## src/rtl/clk_wiz_rst_seq.sv

```systemverilog
// Reset sequencer in front of the 2x clock wizard: holds the PLL in reset, waits for
// a stable lock, retries on timeout, and releases the 200 MHz core reset.
module clk_wiz_rst_seq #(
   parameter int RST_HOLD_CYCLES = 16,
   parameter int LOCK_TIMEOUT    = 1024,
   parameter int STABLE_CYCLES   = 64,
   parameter int MAX_RETRIES     = 3
) (
   input  logic       clk_in1,
   input  logic       resetn,
   input  logic       ext_rst_req,
   input  logic       locked,
   output logic       pll_resetn,
   output logic       sys_resetn,
   output logic       lock_fail,
   output logic [1:0] retry_count
);

   localparam int MAX_A   = (RST_HOLD_CYCLES > LOCK_TIMEOUT) ? RST_HOLD_CYCLES : LOCK_TIMEOUT;
   localparam int MAX_CNT = (MAX_A > STABLE_CYCLES) ? MAX_A : STABLE_CYCLES;
   localparam int CNT_W   = (MAX_CNT > 1) ? $clog2(MAX_CNT) : 1;

   localparam logic [CNT_W-1:0] HOLD_LAST = CNT_W'(RST_HOLD_CYCLES - 1);
   localparam logic [CNT_W-1:0] TO_LAST   = CNT_W'(LOCK_TIMEOUT - 1);
   localparam logic [CNT_W-1:0] STAB_LAST = CNT_W'(STABLE_CYCLES - 1);
   localparam logic [1:0]       MAX_R     = 2'(MAX_RETRIES);

   typedef enum logic [2:0] {
      ST_HOLD, ST_WAIT_LOCK, ST_STABILIZE, ST_RUN, ST_FAIL
   } state_e;

   state_e           state_q, state_d;
   logic [CNT_W-1:0] cnt_q, cnt_d;
   logic             pll_q, pll_d;
   logic             sys_q, sys_d;
   logic             fail_q, fail_d;
   logic [1:0]       retry_q, retry_d;
   logic [1:0]       retry_inc;
   logic [1:0]       sync_q;
   logic             locked_s;

   assign locked_s = sync_q[1];

   always_ff @(posedge clk_in1 or negedge resetn) begin
      if (!resetn) begin
         sync_q  <= 2'b00;
         state_q <= ST_HOLD;
         cnt_q   <= '0;
         pll_q   <= 1'b0;
         sys_q   <= 1'b0;
         fail_q  <= 1'b0;
         retry_q <= 2'd0;
      end else begin
         sync_q  <= {sync_q[0], locked};
         state_q <= state_d;
         cnt_q   <= cnt_d;
         pll_q   <= pll_d;
         sys_q   <= sys_d;
         fail_q  <= fail_d;
         retry_q <= retry_d;
      end
   end

   always_comb begin
      state_d   = state_q;
      cnt_d     = cnt_q;
      pll_d     = pll_q;
      sys_d     = sys_q;
      fail_d    = fail_q;
      retry_d   = retry_q;
      retry_inc = (retry_q == 2'd3) ? 2'd3 : retry_q + 2'd1;

      if (ext_rst_req) begin
         state_d = ST_HOLD;
         cnt_d   = '0;
         pll_d   = 1'b0;
         sys_d   = 1'b0;
         fail_d  = 1'b0;
         retry_d = 2'd0;
      end else begin
         case (state_q)
            ST_HOLD: begin
               pll_d = 1'b0;
               sys_d = 1'b0;
               if (cnt_q == HOLD_LAST) begin
                  state_d = ST_WAIT_LOCK;
                  pll_d   = 1'b1;
                  cnt_d   = '0;
               end else begin
                  cnt_d = cnt_q + CNT_W'(1);
               end
            end
            ST_WAIT_LOCK: begin
               // lock takes precedence over a timeout landing on the same edge
               if (locked_s) begin
                  state_d = ST_STABILIZE;
                  cnt_d   = '0;
               end else if (cnt_q == TO_LAST) begin
                  retry_d = retry_inc;
                  cnt_d   = '0;
                  pll_d   = 1'b0;
                  if (retry_inc == MAX_R) begin
                     state_d = ST_FAIL;
                     fail_d  = 1'b1;
                  end else begin
                     state_d = ST_HOLD;
                  end
               end else begin
                  cnt_d = cnt_q + CNT_W'(1);
               end
            end
            ST_STABILIZE: begin
               if (!locked_s) begin
                  state_d = ST_WAIT_LOCK;
                  cnt_d   = '0;
               end else if (cnt_q == STAB_LAST) begin
                  state_d = ST_RUN;
                  sys_d   = 1'b1;
                  retry_d = 2'd0;
                  cnt_d   = '0;
               end else begin
                  cnt_d = cnt_q + CNT_W'(1);
               end
            end
            ST_RUN: begin
               if (!locked_s) begin
                  state_d = ST_HOLD;
                  cnt_d   = '0;
                  sys_d   = 1'b0;
                  pll_d   = 1'b0;
               end
            end
            ST_FAIL: begin
               pll_d  = 1'b0;
               sys_d  = 1'b0;
               fail_d = 1'b1;
            end
            default: begin
               state_d = ST_HOLD;
               cnt_d   = '0;
            end
         endcase
      end
   end

   assign pll_resetn  = pll_q;
   assign sys_resetn  = sys_q;
   assign lock_fail   = fail_q;
   assign retry_count = retry_q;

endmodule

```

## config.mk

```make
export PLATFORM = ihp-sg13g2
export DESIGN_NAME = clk_wiz_rst_seq
export DESIGN_NICKNAME = d
export VERILOG_FILES = /design/src/rtl/clk_wiz_rst_seq.sv
export SDC_FILE = /design/constraint.sdc
export NUM_CORES = 1
export LEC_CHECK = 0
export BUFFER_PORTS_ARGS = -buffer_cell sg13g2_buf_2
export CORE_AREA = 20 20 83 86
export CTS_CLUSTER_DIAMETER = 60
export DETAILED_ROUTE_END_ITERATION = 7
export DIE_AREA = 0 0 103 106
export GPL_ROUTABILITY_DRIVEN = 0
export PLACE_DENSITY = 0.83
export SYNTH_ARGS = -nofsm -noshare
export SYNTH_HDL_FRONTEND = slang
export SYNTH_SLANG_ARGS = --single-unit
export TNS_END_PERCENT = 100
```

## constraint.sdc

```tcl
create_clock -name clk_in1 -period 1.2 [get_ports clk_in1]
set_clock_uncertainty 0.05 [all_clocks]
set_input_delay 0.24 -clock clk_in1 [delete_from_list [all_inputs] [get_ports clk_in1]]
set_output_delay 0.24 -clock clk_in1 [all_outputs]
set_load 0.01 [all_outputs]
```

==> impl_results.html, run 1 <==
<table>
<tr><th>Metric</th><th>Value</th></tr>
<tr><th colspan="2">Timing</th></tr>
<tr><td>Upper clock frequency limit</td><td>856 MHz</td></tr>
<tr><td>Slew at the pin with the worst max-slew slack</td><td>0.246 ns</td></tr>
<tr><td>Max-slew violations</td><td>0</td></tr>
<tr><td>Unrepaired setup endpoints after global routing</td><td>yes</td></tr>
<tr><td>Total count of hold-check failures in the final report</td><td>0</td></tr>
<tr><td>Count of final setup violators</td><td>0</td></tr>
<tr><td>Slew HR</td><td>90.2%</td></tr>
<tr><td>Minimum clock period after layout</td><td>1.17 ns</td></tr>
<tr><td>Number of max-fanout violations in the final report</td><td>0</td></tr>
<tr><td>Share of the clock period used by the worst path</td><td>97.4%</td></tr>
<tr><th colspan="2">Critical path</th></tr>
<tr><td>Largest delay contributor family on the critical path</td><td>simple AND/OR/NAND/NOR gates</td></tr>
<tr><td>Slowest cell delay on critical path</td><td>0.20 ns</td></tr>
<tr><td>Library cell contributing the largest single delay on the critical path</td><td>sg13g2_dfrbpq_1</td></tr>
<tr><td>CP required</td><td>1.23 ns</td></tr>
<tr><td>Series of cell instances along the critical path</td><td>nand4_1, buf_2, buf_2, nor2_1, nand3_1, nor4_1, mux2_1</td></tr>
<tr><td>Critical path arrival</td><td>1.20 ns</td></tr>
<tr><td>CP Capture Type</td><td>flip-flop</td></tr>
<tr><td>Highest fanout seen on the critical path</td><td>4</td></tr>
<tr><td>Critical Path Source Type</td><td>flip-flop</td></tr>
<tr><td>Buf+Inv Stages, Crit Path</td><td>2</td></tr>
<tr><td>Kind of critical path</td><td>flip-flop to flip-flop</td></tr>
<tr><td>Most used cell, CP</td><td>sg13g2_buf_2</td></tr>
<tr><th colspan="2">Synth</th></tr>
<tr><td>Portion of synthesized cell area occupied by the leading cell type</td><td>45.0%</td></tr>
<tr><td>Synthesized Nets</td><td>149</td></tr>
<tr><td>Average cell area after synthesis</td><td>15.0 µm²</td></tr>
<tr><td>Dominant cells by area after synthesis</td><td>sg13g2_dfrbpq_1 (45%), sg13g2_o21ai_1 (7.9%), sg13g2_nor2_1 (5.3%), sg13g2_nand2_1 (5.0%), sg13g2_buf_4 (4.0%)</td></tr>
<tr><td>Sequential-to-total area share from yosys stat</td><td>45.0%</td></tr>
<tr><td>Number of standard cells after synthesis</td><td>145</td></tr>
<tr><td>Yosys Warn Count</td><td>1</td></tr>
<tr><td>Synthesized flop and latch total</td><td>20</td></tr>
<tr><td>Biggest area consumer among synthesized cells</td><td>sg13g2_dfrbpq_1</td></tr>
<tr><td>Cell area after synthesis</td><td>2180 µm²</td></tr>
<tr><td>Post-synthesis cell type count</td><td>27</td></tr>
<tr><th colspan="2">Place</th></tr>
<tr><td>Cell count after placement</td><td>178</td></tr>
<tr><td>Final HPWL from detailed placement</td><td>3.24 mm</td></tr>
<tr><td>Port Buffer Count</td><td>8</td></tr>
<tr><th colspan="2">Pwr</th></tr>
<tr><td>Seq pwr share</td><td>77.3%</td></tr>
<tr><td>Power density over the cells</td><td>462 nW/µm²</td></tr>
<tr><td>Maximum resistive drop on vdd</td><td>5820 µV</td></tr>
<tr><td>P_int</td><td>0.00101 W</td></tr>
<tr><td>Sw power</td><td>0.000172 W</td></tr>
<tr><td>Leakage</td><td>88.1 nW</td></tr>
<tr><td>Share of power burned in combinational logic</td><td>4.5%</td></tr>
<tr><td>Net Sw Frac</td><td>14.6%</td></tr>
<tr><td>Portion of total power attributed to the clock network</td><td>18.3%</td></tr>
<tr><th colspan="2">Die</th></tr>
<tr><td>Boundary Pins</td><td>9</td></tr>
<tr><td>Number of tap cells added at floorplan</td><td>0</td></tr>
<tr><td>Area of the core</td><td>3770 µm²</td></tr>
<tr><td>Die Ht</td><td>106 µm</td></tr>
<tr><td>Rows</td><td>16</td></tr>
<tr><td>Horizontal die dimension</td><td>103 µm</td></tr>
<tr><td>Overall die area</td><td>10900 µm²</td></tr>
<tr><td>Starting density of the core</td><td>57.7%</td></tr>
<tr><th colspan="2">Layout</th></tr>
<tr><td>Fin nets</td><td>200</td></tr>
<tr><td>Fraction of layout instances using a drive strength above 1</td><td>19.6%</td></tr>
<tr><td>Synth-to-layout area growth</td><td>17.3%</td></tr>
<tr><td>Final Core Density</td><td>67.7%</td></tr>
<tr><td>Sequential cell area</td><td>991 µm²</td></tr>
<tr><td>Diode count</td><td>0</td></tr>
<tr><td>Most common cell after layout, fill and taps aside</td><td>sg13g2_buf_1</td></tr>
<tr><td>Top library cells by usage in the layout, fill and taps aside</td><td>sg13g2_buf_1 (34), sg13g2_buf_2 (22), sg13g2_o21ai_1 (19)</td></tr>
<tr><td>Multi-input gate area in the final layout</td><td>1090 µm²</td></tr>
<tr><td>Final non-filler cell total</td><td>194</td></tr>
<tr><td>Number of fillers in the final layout</td><td>194</td></tr>
<tr><th colspan="2">GRT</th></tr>
<tr><td>Pin count of the biggest net entering global routing</td><td>9</td></tr>
<tr><td>GRT Overall Usage</td><td>5.91%</td></tr>
<tr><td>Total gr overflow</td><td>0</td></tr>
<tr><td>Antenna violations before repair</td><td>0</td></tr>
<tr><td>Via count of the first global-routing pass</td><td>1168</td></tr>
<tr><td>Wire length of the first global-routing pass</td><td>7.01 mm</td></tr>
<tr><th colspan="2">Route</th></tr>
<tr><td>Detail Route Antenna Nets</td><td>0</td></tr>
<tr><td>Via/cell ratio</td><td>6.54</td></tr>
<tr><td>Number of detailed-routing iterations run before antenna repair</td><td>4</td></tr>
<tr><td>Wire per inst</td><td>22.1 µm</td></tr>
<tr><td>Iter 0 DRT Violations</td><td>152</td></tr>
<tr><td>Detailed-route wire length</td><td>4.28 mm</td></tr>
<tr><td>Count of vias placed by the detailed router</td><td>1269</td></tr>
<tr><td>Drt drc</td><td>0</td></tr>
<tr><th colspan="2">Outcome</th></tr>
<tr><td>Status</td><td>complete, no violations</td></tr>
<tr><th colspan="2">Clock tree</th></tr>
<tr><td>Hold buffer count at cts</td><td>0</td></tr>
<tr><td>Clock tree root driver cell</td><td>sg13g2_buf_2</td></tr>
<tr><td>Largest buffer count on any clock path</td><td>2</td></tr>
<tr><td>TritonCTS clock tree</td><td>built</td></tr>
<tr><td>Worst-path clk slew</td><td>0.06 ns</td></tr>
<tr><td>CTS H-Tree Depth</td><td>2</td></tr>
<tr><td>Total CTS buffers</td><td>5</td></tr>
<tr><td>Insertion delay of the later-clocked pin in the worst-skew pair</td><td>0.19 ns</td></tr>
<tr><td>Number of sinks handled by clock tree synthesis</td><td>20</td></tr>
<tr><th colspan="2">Hold path</th></tr>
<tr><td>Hold Crit Class</td><td>input port to flip-flop</td></tr>
<tr><th colspan="2">Job</th></tr>
<tr><td>Max-cap violations</td><td>0</td></tr>
</table>
stage by stage:
| step | hold slack (ns) | TNS, ns | instance area (µm²) | total power [W] | setup slack, ns |
|---|---|---|---|---|---|
| 2_1_floorplan | 0.134 | 0 | 2180 | 0.000949 | 0.0424 |
| 3_3_place_gp | 0.135 | 0 | 2400 | 0.000971 | 0.0270 |
| 3_5_place_dp | 0.148 | 0 | 2400 | 0.000973 | 0.0113 |
| 4_1_cts | 0.0668 | 0 | 2460 | 0.00118 | 0.00110 |
| 5_1_grt | 0.0550 | -0.118 | 2560 | 0.00121 | -0.0578 |
| 6_report | 0.0812 | 0 | 2560 | 0.00118 | 0.0313 |
flip-flops by register name (all words and copies together) (netlist names):
| register | count |
|---|---|
| lock_fail | 1 |
| sys_resetn | 1 |
| sync_q | 2 |
| state_q | 3 |
| retry_count | 2 |
| cnt_q | 10 |
| pll_resetn | 1 |
routing by layer:
layer | GRT usage (%) | routed length (µm) | up-vias
Metal2 | 16.7 | 2220 | 568
Metal5 | 0 | 0 | -
Metal3 | 7.83 | 1630 | 74
Metal4 | 0.552 | 436 | 0
Metal1 | - | - | 627
synthesized netlist by cell type, drive strengths merged:
library cell	instances
or3	1
mux2	2
nand2b	3
a221oi	2
nand2	15
inv	5
a22oi	1
o21ai	19
a21o	4
nand3b	3
nand4	1
dfrbpq	20
a21oi	9
or4	2
nor2	16
nor3	8
nand3	9
or2	4
nor2b	4
and2	3
buf	7
nor4	7
timing repair:
item / in CTS / in global routing
gates resized for setup: 1 / 13
setup buffers: 2 / 9
endpoints found under the setup margin: 3 / 14
pin swaps: 2 / 12
power groups by stage:
| stage | Clock, W | Combinational (W) | Sequential (W) |
|---|---|---|---|
| 2_1_floorplan | 0 | 0.0000231 | 0.000926 |
| 3_3_place_gp | 0 | 0.0000473 | 0.000924 |
| 3_5_place_dp | 0 | 0.0000486 | 0.000925 |
| 4_1_cts | 0.000224 | 0.0000493 | 0.000909 |
| 5_1_grt | 0.000243 | 0.0000583 | 0.000912 |
| 6_report | 0.000216 | 0.0000530 | 0.000913 |
kinds of logic after synthesis:
family                 count (synthesis)  share of synthesized area [%]
and+or+nand+nor                       76                           31.4
buffers and inverters                 12                           5.58
AOI/OAI and AO/OA                     35                           16.4
muxes                                  2                           1.67
DFF                                   20                           45.0
cell type report:
class	instances	area share (%)
inverters	5	1.06
flip-flops and latches	20	38.8
multi-input cells	113	42.7
repair buffers	51	15.7
clock buffers	5	1.77
path summary, 6_finish.rpt:
kind                               to  cells past startpoint  slack, ns      start
setup / recovery           pll_resetn                      7       0.03   cnt_q[0]
hold / removal              sync_q[0]                      1       0.08     locked
hold reg to reg             sync_q[1]                      0       0.16  sync_q[0]
min in group asynchronous   sync_q[1]                      1       0.21     resetn
max in group asynchronous  state_q[2]                      2       0.68     resetn
setup reg to reg           pll_resetn                      7       0.03   cnt_q[0]
Note: power is estimated with default switching activity, not from simulation.
==> run 2: changes to the inputs <==
- ABC_AREA: not set -> 1
- MAX_ROUTING_LAYER: not set -> Metal4
- PLACE_DENSITY: 0.83 -> 0.8
- SLEW_MARGIN: not set -> 0
==> impl_results.html, run 2 <==
<table>
<tr><th>Metric</th><th>Value</th></tr>
<tr><th colspan="2">Critical path</th></tr>
<tr><td>Largest delay contributor family on the critical path</td><td>simple AND/OR/NAND/NOR gates</td></tr>
<tr><td>Buf+Inv Stages, Crit Path</td><td>3</td></tr>
<tr><td>Most used cell, CP</td><td>sg13g2_buf_1</td></tr>
<tr><td>CP Capture Type</td><td>flip-flop</td></tr>
<tr><td>Slowest cell delay on critical path</td><td>0.20 ns</td></tr>
<tr><td>Critical path arrival</td><td>1.22 ns</td></tr>
<tr><td>Reg-to-reg slack, setup</td><td>-0.0009 ns</td></tr>
<tr><td>Critical Path Source Type</td><td>flip-flop</td></tr>
<tr><td>CP required</td><td>1.22 ns</td></tr>
<tr><td>Library cell contributing the largest single delay on the critical path</td><td>sg13g2_dfrbpq_2</td></tr>
<tr><td>Kind of critical path</td><td>flip-flop to flip-flop</td></tr>
<tr><td>Series of cell instances along the critical path</td><td>nand3_1, nor3_2, buf_1, nand2_2, nor3_2, buf_1, buf_1, nor2_1, nor3_1</td></tr>
<tr><td>Highest fanout seen on the critical path</td><td>3</td></tr>
<tr><th colspan="2">Place</th></tr>
<tr><td>Port Buffer Count</td><td>8</td></tr>
<tr><td>Post-Place Worst Slack</td><td>-0.0969 ns</td></tr>
<tr><td>Final HPWL from detailed placement</td><td>2.90 mm</td></tr>
<tr><th colspan="2">Layout</th></tr>
<tr><td>Multi-input gate area in the final layout</td><td>1020 µm²</td></tr>
<tr><td>Largest register FFs</td><td>10</td></tr>
<tr><td>Number of fillers in the final layout</td><td>194</td></tr>
<tr><td>Fraction of layout instances using a drive strength above 1</td><td>25.6%</td></tr>
<tr><td>Most common cell after layout, fill and taps aside</td><td>sg13g2_buf_1</td></tr>
<tr><td>Largest registers</td><td>cnt_q (10), state_q (3)</td></tr>
<tr><td>Synth-to-layout area growth</td><td>26.7%</td></tr>
<tr><td>Fin nets</td><td>217</td></tr>
<tr><td>Top library cells by usage in the layout, fill and taps aside</td><td>sg13g2_buf_1 (36), sg13g2_inv_1 (26), sg13g2_nand2_1 (21), sg13g2_buf_2 (20)</td></tr>
<tr><td>Register bank with the most flops</td><td>cnt_q</td></tr>
<tr><td>Sequential cell area</td><td>987 µm²</td></tr>
<tr><td>Diode count</td><td>0</td></tr>
<tr><th colspan="2">Timing</th></tr>
<tr><td>Final TNS setup</td><td>-0.000909 ns</td></tr>
<tr><td>Minimum clock period after layout</td><td>1.20 ns</td></tr>
<tr><td>Final worst-path setup slack</td><td>-0.000909 ns</td></tr>
<tr><td>Share of the clock period used by the worst path</td><td>100%</td></tr>
<tr><td>Total count of hold-check failures in the final report</td><td>0</td></tr>
<tr><td>Unrepaired setup endpoints after global routing</td><td>yes</td></tr>
<tr><td>Upper clock frequency limit</td><td>833 MHz</td></tr>
<tr><td>Number of max-fanout violations in the final report</td><td>0</td></tr>
<tr><td>Count of final setup violators</td><td>1</td></tr>
<tr><td>Max-slew violations</td><td>0</td></tr>
<tr><td>Slew at the pin with the worst max-slew slack</td><td>0.228 ns</td></tr>
<tr><td>Slew HR</td><td>90.9%</td></tr>
<tr><th colspan="2">Synth</th></tr>
<tr><td>Most common cell in the synthesized netlist</td><td>sg13g2_nand2_1</td></tr>
<tr><td>Yosys Warn Count</td><td>1</td></tr>
<tr><td>Post-synthesis cell type count</td><td>17</td></tr>
<tr><td>Dominant cells by area after synthesis</td><td>sg13g2_dfrbpq_1 (48%), sg13g2_nand2_1 (13%), sg13g2_inv_1 (7.2%), sg13g2_nor2_1 (6.0%), sg13g2_o21ai_1 (5.3%)</td></tr>
<tr><td>Sequential-to-total area share from yosys stat</td><td>47.7%</td></tr>
<tr><td>Synth Flop Type</td><td>sg13g2_dfrbpq_1</td></tr>
<tr><td>Average cell area after synthesis</td><td>13.2 µm²</td></tr>
<tr><td>Cell area after synthesis</td><td>2050 µm²</td></tr>
<tr><td>Number of standard cells after synthesis</td><td>156</td></tr>
<tr><td>Commonest cells in the netlist</td><td>sg13g2_nand2_1 (37), sg13g2_inv_1 (27), sg13g2_dfrbpq_1 (20), sg13g2_nor2_1 (17), sg13g2_o21ai_1 (12)</td></tr>
<tr><td>Synthesized flop and latch total</td><td>20</td></tr>
<tr><td>Biggest area consumer among synthesized cells</td><td>sg13g2_dfrbpq_1</td></tr>
<tr><td>Portion of synthesized cell area occupied by the leading cell type</td><td>47.7%</td></tr>
<tr><td>Synthesized Nets</td><td>160</td></tr>
<tr><th colspan="2">GRT</th></tr>
<tr><td>Pin count of the biggest net entering global routing</td><td>9</td></tr>
<tr><td>Total gr overflow</td><td>0</td></tr>
<tr><td>Via count of the first global-routing pass</td><td>1202</td></tr>
<tr><td>GRT Overall Usage</td><td>7.63%</td></tr>
<tr><td>Antenna violations before repair</td><td>0</td></tr>
<tr><td>Wire length of the first global-routing pass</td><td>6.54 mm</td></tr>
<tr><th colspan="2">Clock tree</th></tr>
<tr><td>Hold buffer count at cts</td><td>0</td></tr>
<tr><td>Clock tree root driver cell</td><td>sg13g2_buf_2</td></tr>
<tr><td>TritonCTS clock tree</td><td>built</td></tr>
<tr><td>Insertion delay of the later-clocked pin in the worst-skew pair</td><td>0.20 ns</td></tr>
<tr><td>Number of sinks handled by clock tree synthesis</td><td>20</td></tr>
<tr><td>Total CTS buffers</td><td>5</td></tr>
<tr><td>CTS H-Tree Depth</td><td>2</td></tr>
<tr><td>Largest buffer count on any clock path</td><td>2</td></tr>
<tr><td>Worst-path clk slew</td><td>0.05 ns</td></tr>
<tr><th colspan="2">Pwr</th></tr>
<tr><td>Maximum resistive drop on vdd</td><td>3720 µV</td></tr>
<tr><td>Power density over the cells</td><td>760 nW/µm²</td></tr>
<tr><td>Leakage</td><td>85.2 nW</td></tr>
<tr><td>Post-route total power</td><td>0.00198 W</td></tr>
<tr><th colspan="2">Route</th></tr>
<tr><td>Detailed-route wire length</td><td>4.07 mm</td></tr>
<tr><td>Via/cell ratio</td><td>5.73</td></tr>
<tr><td>Wire per inst</td><td>19.3 µm</td></tr>
<tr><td>Detail Route Antenna Nets</td><td>0</td></tr>
<tr><td>Count of vias placed by the detailed router</td><td>1208</td></tr>
<tr><td>Drt drc</td><td>0</td></tr>
<tr><td>Wire length on Metal4</td><td>265 µm</td></tr>
<tr><td>Sum of routed wire segments on Metal2</td><td>2.22 mm</td></tr>
<tr><td>Iter 0 DRT Violations</td><td>132</td></tr>
<tr><td>Metal3 wire len</td><td>1.59 mm</td></tr>
<tr><td>Number of detailed-routing iterations run before antenna repair</td><td>4</td></tr>
<tr><th colspan="2">Die</th></tr>
<tr><td>Area of the core</td><td>3770 µm²</td></tr>
<tr><td>Overall die area</td><td>10900 µm²</td></tr>
<tr><td>Boundary Pins</td><td>9</td></tr>
<tr><td>Die Ht</td><td>106 µm</td></tr>
<tr><td>Rows</td><td>16</td></tr>
<tr><td>Horizontal die dimension</td><td>103 µm</td></tr>
<tr><td>Number of tap cells added at floorplan</td><td>0</td></tr>
<tr><td>Starting density of the core</td><td>54.4%</td></tr>
<tr><th colspan="2">Outcome</th></tr>
<tr><td>Violations in the final reports</td><td>setup timing</td></tr>
<tr><td>Status</td><td>finished, violations left</td></tr>
<tr><th colspan="2">Hold path</th></tr>
<tr><td>Hold Crit Class</td><td>input port to flip-flop</td></tr>
<tr><th colspan="2">Job</th></tr>
<tr><td>Max-cap violations</td><td>0</td></tr>
</table>
[run 2: cell types whose count changed after synthesis, sizes merged, moves of 3 or more]
cell	before	now
nand4	1	5
nor4	7	0
buf	7	1
nand2	15	37
inv	5	28
nor2b	4	1
a21o	4	0
o21ai	19	12
or2	4	0
[run 2: cell families (layout without fill, tap and decap cells)]
group                  after synthesis  after routing  synth area share (%)
AND/OR/NAND/NOR                     83             83                  33.2
XOR/XNOR                             1              1                 0.707
AO/OA/AOI/OAI                       23             23                  10.2
buffers and inverters               29             84                  8.22
flip-flops                          20             20                  47.7
[run 2: repair_timing]
item | CTS | global route
setup endpoints to repair | 13 | 18
pin swaps | 7 | 12
gates resized for setup | 12 | 24
setup buffers | 6 | 5
[run 2: cell type report]
class / instances / share of cell area [%]
multi-input cells: 107 / 39.1
flip-flops and latches: 20 / 37.9
repair buffers: 51 / 15.3
inverters: 28 / 6.00
clock buffers: 5 / 1.74
[run 2: worst paths after layout]
check,from,to,depth (start not counted)
min reg2reg,sync_q[0],sync_q[1],0
max in group asynchronous,resetn,sync_q[1],2
min,locked,sync_q[0],1
min in group asynchronous,resetn,retry_count[1],1
max,cnt_q[0],cnt_q[7],9
max reg2reg,cnt_q[0],cnt_q[7],9
[run 2: stage by stage]
step	instance area, µm²	util, %	hold WS [ns]	instances
3_5_place_dp	2350	62.2	0.139	195
2_1_floorplan	2050	-	0.134	156
5_1_grt	2600	68.9	0.0547	211
4_1_cts	2480	65.6	0.0723	206
3_3_place_gp	2350	62.2	0.137	195
6_report	2600	68.9	0.0797	211
[run 2: layer usage]
metal / global-route usage (%) / vias up / share of wire (%)
Metal2: 14.7 / 533 / 55
Metal3: 7.97 / 48 / 39
Metal1: - / 627 / -
Metal5: - / - / 0
Metal4: 0.138 / 0 / 6.5
[run 2: worst register-to-register path, delay by kind of cell (launching register included)]
kind | cells | stage delay, ns
buf+inv | 3 | 0.27
flops | 1 | 0.20
simple gates | 6 | 0.55
[run 2: where the power goes]
group          switching (W)  total [W]  internal [W]
combinational       0.000383   0.000647      0.000264
clock               0.000137   0.000220     0.0000828
sequential         0.0000579    0.00111       0.00105
==> run 3: changes to the inputs <==
- MAX_ROUTING_LAYER: Metal4 -> not set
==> impl_results.html, run 3 (same netlist as run 2, synthesis figures left out) <==
<table>
<tr><th>Metric</th><th>Value</th></tr>
<tr><th colspan="2">Outcome</th></tr>
<tr><td>Status</td><td>finished, violations left</td></tr>
<tr><td>Violations in the final reports</td><td>setup timing</td></tr>
<tr><th colspan="2">Place</th></tr>
<tr><td>Port Buffer Count</td><td>8</td></tr>
<tr><td>Final HPWL from detailed placement</td><td>2.90 mm</td></tr>
<tr><th colspan="2">Hold path</th></tr>
<tr><td>Capture endpoint of the worst hold path</td><td>sync_q[0]</td></tr>
<tr><td>Hold Crit Class</td><td>input port to flip-flop</td></tr>
<tr><td>Min-delay src</td><td>locked</td></tr>
<tr><td>Min-Delay Path Depth</td><td>1</td></tr>
<tr><th colspan="2">Timing</th></tr>
<tr><td>Unrepaired setup endpoints after global routing</td><td>yes</td></tr>
<tr><td>Share of the clock period used by the worst path</td><td>100%</td></tr>
<tr><td>Number of max-fanout violations in the final report</td><td>0</td></tr>
<tr><td>Total count of hold-check failures in the final report</td><td>0</td></tr>
<tr><td>Slew at the pin with the worst max-slew slack</td><td>0.226 ns</td></tr>
<tr><td>Upper clock frequency limit</td><td>832 MHz</td></tr>
<tr><td>Final worst-path setup slack</td><td>-0.00168 ns</td></tr>
<tr><td>Max-slew violations</td><td>0</td></tr>
<tr><td>Count of final setup violators</td><td>1</td></tr>
<tr><td>Minimum clock period after layout</td><td>1.20 ns</td></tr>
<tr><td>Slew HR</td><td>91.0%</td></tr>
<tr><th colspan="2">Route</th></tr>
<tr><td>Sum of routed wire segments on Metal2</td><td>2.17 mm</td></tr>
<tr><td>Detailed-route wire length</td><td>4.06 mm</td></tr>
<tr><td>Max layer used</td><td>Metal4</td></tr>
<tr><td>Number of detailed-routing iterations run before antenna repair</td><td>4</td></tr>
<tr><td>Metal3 wire len</td><td>1.58 mm</td></tr>
<tr><td>Drt drc</td><td>0</td></tr>
<tr><td>Wire per inst</td><td>19.2 µm</td></tr>
<tr><td>Wire length on Metal4</td><td>301 µm</td></tr>
<tr><td>Via/cell ratio</td><td>5.77</td></tr>
<tr><td>Count of vias placed by the detailed router</td><td>1217</td></tr>
<tr><td>Iter 0 DRT Violations</td><td>124</td></tr>
<tr><td>Detail Route Antenna Nets</td><td>0</td></tr>
<tr><th colspan="2">Layout</th></tr>
<tr><td>Top library cells by usage in the layout, fill and taps aside</td><td>sg13g2_buf_1 (36), sg13g2_inv_1 (26), sg13g2_nand2_1 (21), sg13g2_buf_2 (20)</td></tr>
<tr><td>Register bank with the most flops</td><td>cnt_q</td></tr>
<tr><td>Synth-to-layout area growth</td><td>26.7%</td></tr>
<tr><td>Final Core Density</td><td>68.9%</td></tr>
<tr><td>Fin nets</td><td>217</td></tr>
<tr><td>Fraction of layout instances using a drive strength above 1</td><td>25.6%</td></tr>
<tr><td>Largest registers</td><td>cnt_q (10), state_q (3)</td></tr>
<tr><td>Most common cell after layout, fill and taps aside</td><td>sg13g2_buf_1</td></tr>
<tr><td>Largest register FFs</td><td>10</td></tr>
<tr><td>Diode count</td><td>0</td></tr>
<tr><th colspan="2">Die</th></tr>
<tr><td>Boundary Pins</td><td>9</td></tr>
<tr><td>Area of the core</td><td>3770 µm²</td></tr>
<tr><td>Die Ht</td><td>106 µm</td></tr>
<tr><td>Overall die area</td><td>10900 µm²</td></tr>
<tr><td>Starting density of the core</td><td>54.4%</td></tr>
<tr><td>Number of tap cells added at floorplan</td><td>0</td></tr>
<tr><td>Horizontal die dimension</td><td>103 µm</td></tr>
<tr><td>Rows</td><td>16</td></tr>
<tr><th colspan="2">GRT</th></tr>
<tr><td>Total gr overflow</td><td>0</td></tr>
<tr><td>Antenna violations before repair</td><td>0</td></tr>
<tr><td>Pin count of the biggest net entering global routing</td><td>9</td></tr>
<tr><td>Via count of the first global-routing pass</td><td>1194</td></tr>
<tr><td>GRT Overall Usage</td><td>5.43%</td></tr>
<tr><td>Wire length of the first global-routing pass</td><td>6.54 mm</td></tr>
<tr><th colspan="2">Clock tree</th></tr>
<tr><td>Largest buffer count on any clock path</td><td>2</td></tr>
<tr><td>Worst-path clk slew</td><td>0.05 ns</td></tr>
<tr><td>CTS H-Tree Depth</td><td>2</td></tr>
<tr><td>Insertion delay of the later-clocked pin in the worst-skew pair</td><td>0.20 ns</td></tr>
<tr><td>Number of sinks handled by clock tree synthesis</td><td>20</td></tr>
<tr><td>TritonCTS clock tree</td><td>built</td></tr>
<tr><td>Clock tree root driver cell</td><td>sg13g2_buf_2</td></tr>
<tr><td>Total CTS buffers</td><td>5</td></tr>
<tr><th colspan="2">Pwr</th></tr>
<tr><td>Leakage</td><td>85.2 nW</td></tr>
<tr><td>Maximum resistive drop on vdd</td><td>3720 µV</td></tr>
<tr><td>Post-route total power</td><td>0.00198 W</td></tr>
<tr><td>Power density over the cells</td><td>760 nW/µm²</td></tr>
<tr><th colspan="2">Critical path</th></tr>
<tr><td>Reg-to-reg slack, setup</td><td>-0.002 ns</td></tr>
<tr><td>Kind of critical path</td><td>flip-flop to flip-flop</td></tr>
<tr><td>Worst r2r path cells</td><td>9</td></tr>
<tr><td>Reg2Reg Launch Point</td><td>cnt_q[0]</td></tr>
<tr><td>Endpoint of the worst register-to-register path</td><td>cnt_q[7]</td></tr>
<tr><td>CP Capture Type</td><td>flip-flop</td></tr>
<tr><td>Critical path arrival</td><td>1.22 ns</td></tr>
<tr><td>Highest fanout seen on the critical path</td><td>3</td></tr>
<tr><td>Critical Path Source Type</td><td>flip-flop</td></tr>
<tr><td>CP required</td><td>1.21 ns</td></tr>
<tr><th colspan="2">Job</th></tr>
<tr><td>Max-cap violations</td><td>0</td></tr>
</table>
## run 3: cell counts in the layout (fill, tap and decap cells not counted)
Identical to the previous run, type by type.
## run 3: layout make-up
cell class	count	area, µm²
Inverter	28	156
Multi-Input combinational cell	107	1020
Sequential cell	20	987
Clock buffer	5	45.4
Timing Repair Buffer	51	397
Fill cell	194	1170
## run 3: power breakdown
group,total [W],switching (W),internal [W]
Clock,0.000218,0.000135,0.0000828
Combinational,0.000648,0.000384,0.000264
Sequential,0.00111,0.0000581,0.00105
## run 3: stage by stage
stage	setup WS [ns]	setup TNS (ns)	cell area (µm²)	instances	hold slack [ns]
global route	-0.129	-1.19	2600	211	0.0547
detailed placement	-0.0969	-0.433	2350	195	0.139
global placement	-0.0402	-0.100	2350	195	0.137
finish	-0.00168	-0.00168	2600	211	0.0813
CTS	-0.0267	-0.0874	2480	206	0.0723
floorplan	0.0960	0	2050	156	0.134
## run 3: how the worst max path moves through the flow
stage               cells past startpoint  slack [ns]        endpoint   startpoint
floorplan                               8         0.1        cnt_q[8]  ext_rst_req
global placement                        6       -0.04      pll_resetn     cnt_q[0]
detailed placement                      6        -0.1      pll_resetn     cnt_q[1]
CTS                                     7       -0.03      pll_resetn     cnt_q[1]
global route                            8       -0.13  retry_count[0]     cnt_q[0]
finish                                  9      -0.002        cnt_q[7]     cnt_q[0]
## run 3: metal layers
metal   vias to the layer above  track usage, %
Metal2                      537            14.7
Metal3                       52            7.97
Metal5                        -               0
Metal4                        0           0.138
Metal1                      628               -
## run 3: timing repair
item,CTS,global route
setup endpoints to repair,13,18
gates resized for setup,12,24
cloned,0,0
pin swaps,7,12
setup buffers,6,5
hold buffers,0,0
## run 3: worst max-delay path, cell delays in order, from the launching register on
cell and delay [ns]:
sg13g2_dfrbpq_2 0.20, sg13g2_nand3_1 0.12, sg13g2_nor3_2 0.12, sg13g2_buf_1 0.12, sg13g2_nand2_2 0.06, sg13g2_nor3_2 0.12, sg13g2_buf_1 0.09, sg13g2_buf_1 0.06
sg13g2_nor2_1 0.03, sg13g2_nor3_1 0.10
